**config.mk**
```make
export PLATFORM = ihp-sg13g2
export DESIGN_NAME = jtag_dr_tx
export DESIGN_NICKNAME = d
export VERILOG_FILES = /design/src/rtl/jtag_dr_pkg.sv /design/src/rtl/jtag_tck_sync.sv /design/src/rtl/jtag_dr_tx.sv
export SDC_FILE = /design/constraint.sdc
export NUM_CORES = 1
export LEC_CHECK = 0
export BUFFER_PORTS_ARGS = -buffer_cell sg13g2_buf_4
export CELL_PAD_IN_SITES_DETAIL_PLACEMENT = 1
export CELL_PAD_IN_SITES_GLOBAL_PLACEMENT = 1
export CORE_UTILIZATION = 43
export DETAILED_ROUTE_END_ITERATION = 6
export GPL_TIMING_DRIVEN = 1
export PLACE_DENSITY_LB_ADDON = 0.1
export SLEW_MARGIN = 10
export SYNTH_ARGS = -nofsm -noshare
export SYNTH_HDL_FRONTEND = slang
export SYNTH_SLANG_ARGS = --single-unit
```
**constraint.sdc**
```tcl
create_clock -name clk -period 1.5 [get_ports clk]
set_clock_uncertainty 0.05 [all_clocks]
set_input_delay 0.075 -clock clk [delete_from_list [all_inputs] [get_ports clk]]
set_output_delay 0.075 -clock clk [all_outputs]
set_load 0.01 [all_outputs]
```
**src/rtl/jtag_dr_pkg.sv**
```systemverilog
// Shared constants for the JTAG debug-register link (receiver and transmitter).
// JTAG_TX_STATUS_EN widens the TX shift register with a leading valid bit.
package jtag_dr_pkg;
  localparam int JTAG_DR_W           = 32;
  localparam int JTAG_TCK_SYNC_DEPTH = 3;

`ifdef JTAG_TX_STATUS_EN
  localparam int JTAG_SREG_W = JTAG_DR_W + 1;
`else
  localparam int JTAG_SREG_W = JTAG_DR_W;
`endif

  localparam int JTAG_CNT_W = $clog2(JTAG_SREG_W + 1);
  localparam logic [JTAG_CNT_W-1:0] JTAG_SREG_CNT = JTAG_CNT_W'(JTAG_SREG_W);

  // JTAGG user chain selection and the matching ER1/ER2 instruction codes
  localparam int         JTAG_CHAIN_1  = 1;
  localparam int         JTAG_CHAIN_2  = 2;
  localparam logic [7:0] JTAG_IR_CHAIN1 = 8'h32;
  localparam logic [7:0] JTAG_IR_CHAIN2 = 8'h38;
endpackage

```
**src/rtl/jtag_tck_sync.sv**
```systemverilog
// Oversamples raw JTCK into the clk domain and flags its rising/falling edges.
module jtag_tck_sync
  import jtag_dr_pkg::*;
#(
  parameter int DEPTH = JTAG_TCK_SYNC_DEPTH
) (
  input  logic clk,
  input  logic rst,
  input  logic jtck,
  output logic tck_rise,
  output logic tck_fall
);
  logic [DEPTH-1:0] tck_s;

  always_ff @(posedge clk or posedge rst) begin
    if (rst) tck_s <= '0;
    else     tck_s <= {tck_s[DEPTH-2:0], jtck};
  end

  // oldest two stages: [DEPTH-1] is the earlier sample
  assign tck_rise = (tck_s[DEPTH-1:DEPTH-2] == 2'b01);
  assign tck_fall = (tck_s[DEPTH-1:DEPTH-2] == 2'b10);
endmodule

```
**src/rtl/jtag_dr_tx.sv**
```systemverilog
// JTAG DR transmit path: one-entry holding register, captured at Capture-DR and
// shifted LSB-first onto JTDO1/JTDO2. Optional JTAG_TX_STATUS_EN adds a valid bit at bit 0.
module jtag_dr_tx
  import jtag_dr_pkg::*;
#(
  parameter int CHAIN = JTAG_CHAIN_1
) (
  input  logic                 clk,
  input  logic                 rst,
  input  logic                 jtck,
  input  logic                 jshift,
  input  logic                 jce1,
  input  logic                 jce2,
  input  logic                 jrstn,
  output logic                 jtdo,
  input  logic [JTAG_DR_W-1:0] tx_data,
  input  logic                 tx_valid,
  output logic                 tx_ready,
  output logic                 tx_consumed
);
  logic                   tck_rise, tck_fall;
  logic                   sel_jce, capture, shift;
  logic [JTAG_DR_W-1:0]   hold;
  logic                   full;
  logic [JTAG_SREG_W-1:0] sreg;
  logic [JTAG_SREG_W-1:0] cap_word;
  logic [JTAG_CNT_W-1:0]  cnt;

  jtag_tck_sync u_tck_sync (
    .clk      (clk),
    .rst      (rst),
    .jtck     (jtck),
    .tck_rise (tck_rise),
    .tck_fall (tck_fall)
  );

  assign sel_jce  = (CHAIN == JTAG_CHAIN_2) ? jce2 : jce1;
  assign capture  = tck_rise && sel_jce && !jshift;
  assign shift    = tck_fall && sel_jce && jshift;
  assign tx_ready = !full;
  assign jtdo     = sreg[0];

`ifdef JTAG_TX_STATUS_EN
  assign cap_word = {hold, 1'b1};
`else
  assign cap_word = hold;
`endif

  always_ff @(posedge clk or posedge rst) begin
    if (rst) begin
      sreg        <= '0;
      cnt         <= '0;
      hold        <= '0;
      full        <= 1'b0;
      tx_consumed <= 1'b0;
    end else begin
      tx_consumed <= 1'b0;
      // TAP reset only drops the scan in progress; a pending word stays held
      if (!jrstn) begin
        sreg <= '0;
        cnt  <= '0;
      end else if (capture) begin
        cnt <= '0;
        if (full) begin
          sreg        <= cap_word;
          full        <= 1'b0;
          tx_consumed <= 1'b1;
        end else begin
          sreg <= '0;
        end
      end else if (shift) begin
        if (cnt < JTAG_SREG_CNT) begin
          sreg <= {1'b0, sreg[JTAG_SREG_W-1:1]};
          cnt  <= cnt + 1'b1;
        end else begin
          sreg <= '0;
        end
      end
      // full was low here, so this never collides with the capture clearing it
      if (tx_valid && !full) begin
        hold <= tx_data;
        full <= 1'b1;
      end
    end
  end
endmodule

```
==> run_results.csv, run 1 <==
group,metric,value,unit
status,status,"finished with violations",
status,failed_checks,"fanout limit",
power,p_per_area,616,mW/mm²
yosys,synthFlopType,"dfrbpq_1",
worst_setup_path,reg2reg_from,"u_tck_sync.tck_s[2]",
timing,drv_fanout,1,
yosys,syn_area,0.00636,mm²
routing,drtIter0Drc,165,
routing,ant_nets,0,
final_layout,fin_util,0.569,
yosys,yosysWarnings,1,
yosys,synth_top_cell_by_area,"dfrbpq_1",
worst_setup_path,rrSetupSlack,0.22,ns
placed_design,gp_congestion,0.480,
placed_design,hpwl,8.09,mm
clocking,cts_tree,"built",
timing,rsz0062_at_grt,"no",
global_routing,grt_overflow,0,
floorplanning,fp.dieH,157,µm
timing,worst_pin_slew,0.348,ns
min_path,min_path_cells,4,
worst_setup_path,rr_worst_depth,6,
clocking,cts_made_buffers,17,
min_path,hp-start,"jrstn",
yosys,yosys.area_share.simple,0.124,
timing,finalHoldViolCount,0,
floorplanning,die_w,157,µm
worst_setup_path,start_kind,"flop",
final_layout,diodes,0,
yosys,synthMuxAreaShare,0.183,
worst_setup_path,r2r_end,"sreg[11]",
global_routing,grt_antenna_before_repair,0,
min_path,whs_endpoint,"cnt[5]",
yosys,synth_nets,339,
min_path,hp-class,"input pin to flop",
timing,setup_viol,0,
clocking,clock-sinks,75,
floorplanning,start_util,0.448,
final_layout,regArea,0.00367,mm²
global_routing,grt_max_degree,17,
worst_setup_path,worstPathArrival,1.45,ns
yosys,synth_area_leaders,"dfrbpq_1 58%, mux2_1 18%, nand4_1 5.5%",
timing,min_period,1.28,ns
global_routing,grt_pass1_vias,2890,
routing,route.detailed.drc,0,
clocking,cts_resized,0,
worst_setup_path,required,1.67,ns
yosys,synth_comb_area_leader,"multiplexers",
final_layout,final_layout_size_suffix_gt1_frac,0.163,
clocking,clock_latency,0.33,ns
floorplanning,nWellTaps,0,
yosys,ys_seq_area_frac,0.578,
routing,vias,2584,
timing,setup_tns,0,ns
power,leakage,409,nW
final_layout,syn_to_final_growth,26.9,%
yosys,synth-compound-area-share,0.0534,
floorplanning,io_pins,43,
global_routing,grt.total_usage,0.0656,
routing,wirelength,11.2,mm
clocking,ctsRootBufferMaster,"buf_4",
global_routing,grt_pass1_wl,18.2,mm
routing,post_drt_wl_per_cell,26.3,µm
final_layout,n_fill_cell,843,
floorplanning,core-area,0.0142,mm²
yosys,synth-seq-cells,75,
timing,post-route-period-util,0.854,
routing,first_pass_iters,4,
final_layout,fin_nets,461,
worst_setup_path,crit_type,"flop to flop",
power,peakVddDrop,6.30,mV
clocking,h-tree-depth,4,
clocking,cts.clk_slew.worst_paths,0.03,ns
floorplanning,num_rows,31,
flow_run,max-cap-violations,0,
clocking,cts_setup_buffers,0,
final_layout,multi_input_area,0.00235,mm²
floorplanning,die_area,0.0245,mm²
timing,relSlewSlack,0.861,
worst_setup_path,path_max_fanout,8,
timing,report.final.slew_viol_count,0,
timing,fmax,781,MHz
yosys,synth_top_area_share,0.578,
yosys,ys_top_cells_by_count,"75 x dfrbpq_1, 64 x mux2_1, 34 x nand2_1",
placed_design,io_buffers,41,
worst_setup_path,endpoint_kind,"flop",
yosys,syn_inst,299,
routing,vias_per_cell,6.09,
worst_setup_path,cp-startpoint,"u_tck_sync.tck_s[2]",
yosys,syn_avg_cell_area,21.3,µm²
yosys,synth_xor_area_frac,0.00914,
yosys,ys_types,23,
yosys,yosysMostFrequentCell,"dfrbpq_1",
clocking,cts.path.max_buffers,2,
==> layout by cell type (no fill, tap or decap), drive strengths merged <==
master | synthesis | final
a21oi | 2 | 2
o21ai | 31 | 31
nand3 | 2 | 2
buf | 26 | 108
a21o | 2 | 2
xnor2 | 3 | 3
nor3 | 1 | 1
nand2b | 1 | 1
dlygate4sd3 | 0 | 38
nor2 | 8 | 8
and2 | 6 | 6
nor2b | 2 | 2
nand4 | 32 | 32
nor4 | 2 | 2
dfrbpq | 75 | 75
nand2 | 34 | 34
a221oi | 1 | 1
xor2 | 1 | 1
mux2 | 64 | 64
inv | 6 | 11
==> power by group <==
part           internal, mW  total, mW  switching, mW
logic                 0.287      0.441          0.153
clock network         0.813       1.35          0.533
registers              3.08       3.19          0.107
total                  4.18       4.97          0.793
==> worst max-delay path by stage <==
stage          slack [ns]  endpoint  cells after the start
3_5_place_dp         0.26  sreg[10]                      5
6_report             0.22  sreg[11]                      6
4_1_cts              0.24   sreg[8]                      5
2_1_floorplan        0.47   sreg[0]                      6
5_1_grt              0.10  sreg[11]                      6
3_3_place_gp         0.29  sreg[24]                      5
==> registers in the layout, indices dropped and copies added, names as in the netlist <==
register,flops
u_tck_sync.tck_s,3
cnt,6
full,1
sreg,32
cap_word,32
tx_consumed,1
==> cell families (layout without fill, tap and decap cells) <==
family,count (synthesis),in the layout
AO/OA/AOI/OAI,36,36
XOR/XNOR,4,4
buffers and inverters,32,157
flip-flops,75,75
multiplexers,64,64
AND/OR/NAND/NOR,88,88
==> critical path, cell delays in order, from the launching register on <==
cell      delay, ns
dfrbpq_1       0.19
nor2_2         0.17
buf_1          0.21
buf_1          0.20
nand4_1        0.15
o21ai_1        0.07
mux2_1         0.12
==> through the flow <==
stage / area, µm² / setup WS [ns] / cells / power, mW / hold slack [ns]
2_1_floorplan: 6360 / 0.471 / 299 / 3.45 / 0.0572
3_3_place_gp: 7030 / 0.285 / 364 / 3.59 / 0.117
3_5_place_dp: 7030 / 0.256 / 364 / 3.60 / 0.118
4_1_cts: 8070 / 0.238 / 424 / 5.02 / 0.0277
5_1_grt: 8070 / 0.101 / 424 / 5.15 / 0.0627
6_report: 8070 / 0.219 / 424 / 4.97 / 0.0328
==> layer usage <==
metal | wire length (µm) | part of all wire | global-route usage | vias up
Metal1 | - | - | - | 1376
Metal5 | 0 | 0 | 0 | -
Metal4 | 132 | 0.012 | 0 | 0
Metal3 | 4870 | 0.44 | 0.105 | 25
Metal2 | 6170 | 0.55 | 0.164 | 1183
==> cell type report <==
class	instances	share of cell area
inverter	6	0.00427
clock buffer	17	0.0486
timing repair buffer	129	0.198
clock inverter	5	0.00337
sequential	75	0.455
multi-input combinational	192	0.291
==> what timing repair did <==
action,in CTS,in global routing
endpoints found under the setup margin,0,0
endpoints found under the hold margin,38,0
hold buffers,38,0
Power figures use the tool's default switching activity.
==> run 2, diff against run 1 <==
ABC_AREA = 1   (was unset)
REMOVE_ABC_BUFFERS = 1   (was unset)
==> run 2 against run 1 <==
Against the previous run: the flow still finishes with violations (fanout limit); critical path depth rose by 3; critical path type unchanged; largest cell class unchanged; count of clock-buffer cells in the layout did not move; flip-flop and latch count did not move; setup slack improved by 0.027 ns; cell area rose by 5.7%; via count rose by 1.6%; synthesized cell count rose by 23%; wire length rose by 1.4%; combinational power rose by 37%.
==> run_results.csv, run 2 <==
group,metric,value,unit
floorplanning,die_area,0.0263,mm²
yosys,yosysMostFrequentCell,"nor2_2",
worst_setup_path,cp_common_cell,"nand2_2",
routing,route.detailed.drc,0,
timing,rsz0062_at_grt,"no",
worst_setup_path,worstPathArrival,1.42,ns
worst_setup_path,path_max_fanout,8,
worst_setup_path,crit_buf_inv,3,
placed_design,dp.cells,432,
timing,setup_slack,0.247,ns
power,p_clk_frac,0.255,
routing,vias_per_cell,5.34,
status,status,"finished with violations",
final_layout,multi_input_area,0.00279,mm²
floorplanning,start_util,0.440,
routing,first_pass_iters,4,
clocking,cts.clk_slew.worst_paths,0.03,ns
power,p_sw,0.908,mW
global_routing,grt_antenna_before_repair,0,
yosys,syn_area,0.00696,mm²
floorplanning,num_rows,33,
worst_setup_path,cp_cell_sequence,"nand2_2 -> inv_2 -> a21oi_2 -> nand2_2 -> buf_4 -> buf_1 -> nand2_2 -> nor2_2 -> nor2_2",
yosys,synth_area_leaders,"dfrbpq_1 53%, nor2_2 14%, mux2_1 8.3%",
floorplanning,nWellTaps,0,
global_routing,grt_max_degree,17,
clocking,clock-sinks,75,
status,failed_checks,"fanout limit",
timing,setup_tns,0,ns
worst_setup_path,crit_slowest_cell,"dfrbpq_1",
final_layout,diodes,0,
yosys,synth_top_cell_by_area,"dfrbpq_1",
yosys,synth_top_area_share,0.528,
power,leakage,484,nW
power,p_total,5.27,mW
power,internal_power,4.36,mW
clocking,cts_resized,0,
power,p_per_area,618,mW/mm²
routing,ant_nets,0,
final_layout,syn_to_final_growth,22.6,%
final_layout,final_layout_size_suffix_gt1_frac,0.378,
floorplanning,die_w,162,µm
yosys,ys_top_cells_by_count,"87 x nor2_2, 75 x dfrbpq_1, 34 x nand3_1",
yosys,ys_types,18,
clocking,cts_tree,"built",
min_path,hp-class,"input pin to flop",
global_routing,grt_overflow,0,
yosys,synthFlopType,"dfrbpq_1",
final_layout,layout_commonest_cell,"nor2_2",
placed_design,hpwl,8.24,mm
clocking,ctsRootBufferMaster,"buf_4",
global_routing,grt_pass1_wl,18.9,mm
power,combPwrFrac,0.115,
clocking,clock_latency,0.33,ns
floorplanning,io_pins,43,
worst_setup_path,start_kind,"flop",
yosys,syn_avg_cell_area,18.9,µm²
yosys,syn_inst,368,
timing,min_period,1.25,ns
routing,post_drt_wl_per_cell,23.0,µm
timing,worst_pin_slew,0.247,ns
clocking,cts.path.max_buffers,2,
final_layout,regArea,0.00367,mm²
clocking,cts_made_buffers,17,
floorplanning,core-area,0.0158,mm²
worst_setup_path,cpPeakStageDelay,0.21,ns
timing,drv_fanout,1,
timing,relSlewSlack,0.902,
timing,finalHoldViolCount,0,
placed_design,pre_cts_ws,0.239,ns
flow_run,max-cap-violations,0,
final_layout,n_fill_cell,986,
routing,wirelength,11.3,mm
timing,hold_slack,0.0388,ns
routing,vias,2626,
timing,post-route-period-util,0.836,
worst_setup_path,endpoint_kind,"flop",
yosys,yosysWarnings,1,
final_layout,most-common-layout-cells,"87 x nor2_2, 75 x dfrbpq_1, 45 x buf_4",
yosys,synth-seq-cells,75,
yosys,ys_seq_area_frac,0.528,
global_routing,grt_pass1_vias,2994,
timing,fmax,798,MHz
placed_design,io_buffers,41,
worst_setup_path,crit_type,"flop to flop",
final_layout,fin_cells,492,
power,sw_frac_of_total,0.172,
power,seqPwrFrac,0.630,
global_routing,grt.total_usage,0.0630,
clocking,hold_buffers,38,
floorplanning,fp.dieH,162,µm
timing,setup_viol,0,
worst_setup_path,cp_top_family,"simple AND/OR/NAND/NOR gates",
worst_setup_path,required,1.67,ns
clocking,h-tree-depth,4,
placed_design,gp_congestion,0.471,
power,peakVddDrop,5.63,mV
clocking,cts_setup_buffers,0,
timing,report.final.slew_viol_count,0,
routing,drtIter0Drc,68,
final_layout,fin_nets,529,
-- run 2: layer usage --
metal / vias up / GRT usage / wire length [µm]
Metal5: - / 0 / 0
Metal4: 0 / 0 / 0
Metal3: 0 / 0.0933 / 4590
Metal2: 1149 / 0.167 / 6730
Metal1: 1477 / - / -
-- run 2: cell families after synthesis --
family                 share of synthesized area
and+or+nand+nor                            0.300
DFF                                        0.528
buffers and inverters                     0.0702
muxes                                     0.0835
AOI/OAI and AO/OA                         0.0177
-- run 2: final cells by class --
| type | instances | share of cell area |
|---|---|---|
| clock buffers | 17 | 0.0459 |
| repair buffers | 122 | 0.183 |
| inverters | 15 | 0.0100 |
| clock inverters | 5 | 0.00319 |
| multi-input cells | 258 | 0.328 |
| flip-flops and latches | 75 | 0.431 |
-- run 2: worst reg2reg max path, stage delays in order (launching register included) --
cell      delay (ns)
dfrbpq_1        0.21
nand2_2         0.09
inv_2           0.04
a21oi_2         0.11
nand2_2         0.12
buf_4           0.15
buf_1           0.19
nand2_2         0.09
nor2_2          0.06
nor2_2          0.03
-- run 2: through the flow --
step                 util  cell area [µm²]
detailed placement  0.474             7490
CTS                 0.540             8530
floorplan               -             6550
finish              0.540             8530
global placement    0.474             7490
global route        0.540             8530
-- run 2: power by group through the flow --
stage / logic, mW / clock network, mW / registers (mW)
3_3_place_gp: 0.533 / 0 / 3.35
2_1_floorplan: 0.412 / 0 / 3.31
3_5_place_dp: 0.550 / 0 / 3.35
5_1_grt: 0.673 / 1.46 / 3.36
6_report: 0.606 / 1.34 / 3.32
4_1_cts: 0.616 / 1.38 / 3.33
-- run 2: final timing paths --
kind	startpoint	to	slack [ns]	cells after the start
worst max register to register	u_tck_sync.tck_s[1]	sreg[7]	0.25	9
worst max-delay path	u_tck_sync.tck_s[1]	sreg[7]	0.25	9
min in group asynchronous	rst	cap_word[18]	0.37	3
worst min register to register	u_tck_sync.tck_s[0]	u_tck_sync.tck_s[1]	0.14	0
worst min-delay path	jshift	sreg[31]	0.04	6
max in group asynchronous	rst	cap_word[7]	0.57	5
==> run 3, diff against run 2 <==
CORE_UTILIZATION = 48   (was 43)
clock period = 1.2 ns   (was 1.5 ns; I/O delays follow)
==> run 3 against run 2 <==
Against the previous run: the run still ends with fanout limit unresolved; register-to-register slack got worse by 0.15 ns; global-route usage increased by 0.50 points; non-clock buffer count increased by 7; final cell count increased by 1.4%; sequential power increased by 25%; clock power increased by 25%; hold slack got worse by 0.016 ns; count of clock-buffer cells in the layout unchanged; flip-flop and latch count unchanged; combinational power increased by 31%; maximum frequency increased by 14%; wire length decreased by 0.39%; critical path type unchanged; highest routed layer is now Metal4.
==> run_results.csv, run 3 (same netlist as run 2, synthesis figures left out) <==
group,metric,value,unit
min_path,hp-class,"input pin to flop",
status,failed_checks,"fanout limit",
routing,vias_per_cell,5.23,
timing,fmax,908,MHz
clocking,cts.clk_slew.worst_paths,0.03,ns
placed_design,io_buffers,41,
timing,finalHoldViolCount,0,
routing,wirelength,11.3,mm
floorplanning,fp.dieH,155,µm
min_path,hp-start,"jshift",
placed_design,placed_cell_area,0.00769,mm²
global_routing,grt.total_usage,0.0681,
timing,setup_slack,0.0985,ns
timing,setup_viol,0,
worst_setup_path,required,1.37,ns
power,p_total,6.63,mW
final_layout,design_area,0.00874,mm²
power,peakVddDrop,13.6,mV
placed_design,hpwl,8.42,mm
power,leakage,364,nW
global_routing,grt_pass1_vias,3043,
clocking,cts_made_buffers,17,
timing,post-route-period-util,0.918,
worst_setup_path,path_max_fanout,8,
flow_run,max-cap-violations,0,
placed_design,pre_cts_ws,0.0908,ns
floorplanning,core-area,0.0141,mm²
routing,first_pass_iters,4,
timing,worst_pin_slew,0.213,ns
timing,report.final.slew_viol_count,0,
worst_setup_path,reg2reg_from,"u_tck_sync.tck_s[1]",
final_layout,most-common-layout-cells,"88 x nor2_2, 75 x dfrbpq_1, 45 x buf_4",
floorplanning,io_pins,43,
final_layout,syn_to_final_growth,25.7,%
clocking,clock_latency,0.33,ns
floorplanning,die_w,155,µm
clocking,cts_tree,"built",
routing,route.detailed.drc,0,
worst_setup_path,cp-startpoint,"u_tck_sync.tck_s[1]",
clocking,ctsRootBufferMaster,"buf_4",
worst_setup_path,endpoint_kind,"flop",
clocking,cts.path.max_buffers,2,
placed_design,gp_congestion,0.483,
final_layout,final_layout_size_suffix_gt1_frac,0.419,
floorplanning,die_area,0.0241,mm²
timing,drv_fanout,1,
routing,vias,2610,
global_routing,grt_overflow,0,
timing,rsz0062_at_grt,"yes",
clocking,clock-sinks,75,
final_layout,diodes,0,
routing,drtIter0Drc,97,
global_routing,grt_antenna_before_repair,0,
worst_setup_path,rr_worst_depth,9,
worst_setup_path,start_kind,"flop",
final_layout,fin_nets,536,
floorplanning,start_util,0.495,
floorplanning,num_rows,31,
worst_setup_path,worstPathArrival,1.27,ns
power,p_per_area,758,mW/mm²
worst_setup_path,crit_type,"flop to flop",
worst_setup_path,cp-endpoint,"sreg[0]",
worst_setup_path,r2r_end,"sreg[0]",
floorplanning,nWellTaps,0,
global_routing,grt_pass1_wl,18.8,mm
timing,min_period,1.10,ns
final_layout,layout_commonest_cell,"nor2_2",
status,status,"finished with violations",
routing,post_drt_wl_per_cell,22.6,µm
clocking,h-tree-depth,4,
global_routing,grt_max_degree,17,
timing,relSlewSlack,0.915,
routing,ant_nets,0,
worst_setup_path,rrSetupSlack,0.1,ns
## run 3: cell types whose count changed in the layout (fill, tap and decap cells not counted)
cell | previous run | this run
buf_1 | 35 | 21
buf_2 | 5 | 18
buf_8 | 16 | 24
nor2_1 | 16 | 15
nor2_2 | 87 | 88
nor2b_1 | 32 | 31
nor2b_2 | 0 | 1
## run 3: how the worst min path moves through the flow
stage / cells after the start / slack (ns) / to
final: 6 / 0.02 / sreg[31]
after global routing: 6 / 0.05 / sreg[31]
after CTS: 6 / 0.03 / sreg[31]
after detailed placement: 1 / 0.10 / u_tck_sync.tck_s[0]
after global placement: 1 / 0.10 / u_tck_sync.tck_s[0]
after floorplan: 0 / 0.04 / u_tck_sync.tck_s[0]
## run 3: final cells by class
cell class	count	area [µm²]
clock buffer	17	392
clock inverter	5	27.2
fill	844	5320
inverter	15	85.3
multi-input combinational	258	2800
sequential	75	3670
timing repair buffer	129	1760
## run 3: report_power, final
part	total (mW)	switching [mW]	internal, mW
Clock	1.67	0.656	1.02
Sequential	4.16	0.180	3.98
Combinational	0.795	0.304	0.490
## run 3: per-layer routing
metal | up-vias | global-route usage | wire, µm
Metal1 | 1488 | - | -
Metal2 | 1114 | 0.180 | 6730
Metal3 | 8 | 0.102 | 4520
Metal4 | 0 | 0 | 27
Metal5 | - | 0 | 0
## run 3: worst max-delay path, stage by stage (launching register included)
cell and delay, ns:
dfrbpq_1 0.21, nand2_2 0.09, inv_2 0.04, a21oi_2 0.06, nand2_2 0.11, buf_8 0.12
buf_1 0.14, nand2_2 0.08, nor2_2 0.06, nor2_2 0.03
## run 3: metrics by stage
stage / setup TNS, ns / hold WS (ns) / util / instances
floorplan: -48.56 / 0.0422 / - / 348
global placement: 0 / 0.102 / 0.547 / 439
detailed placement: 0 / 0.103 / 0.547 / 439
CTS: 0 / 0.0254 / 0.621 / 499
global route: -0.000688 / 0.0458 / 0.622 / 499
finish: 0 / 0.0232 / 0.622 / 499
## run 3: repair_timing
item | 4_1_cts | 5_1_grt
setup endpoints to repair | 0 | 10
endpoints found under the hold margin | 37 | 0
resized for setup | 0 | 4
hold buffers | 38 | 0
setup buffers | 0 | 0
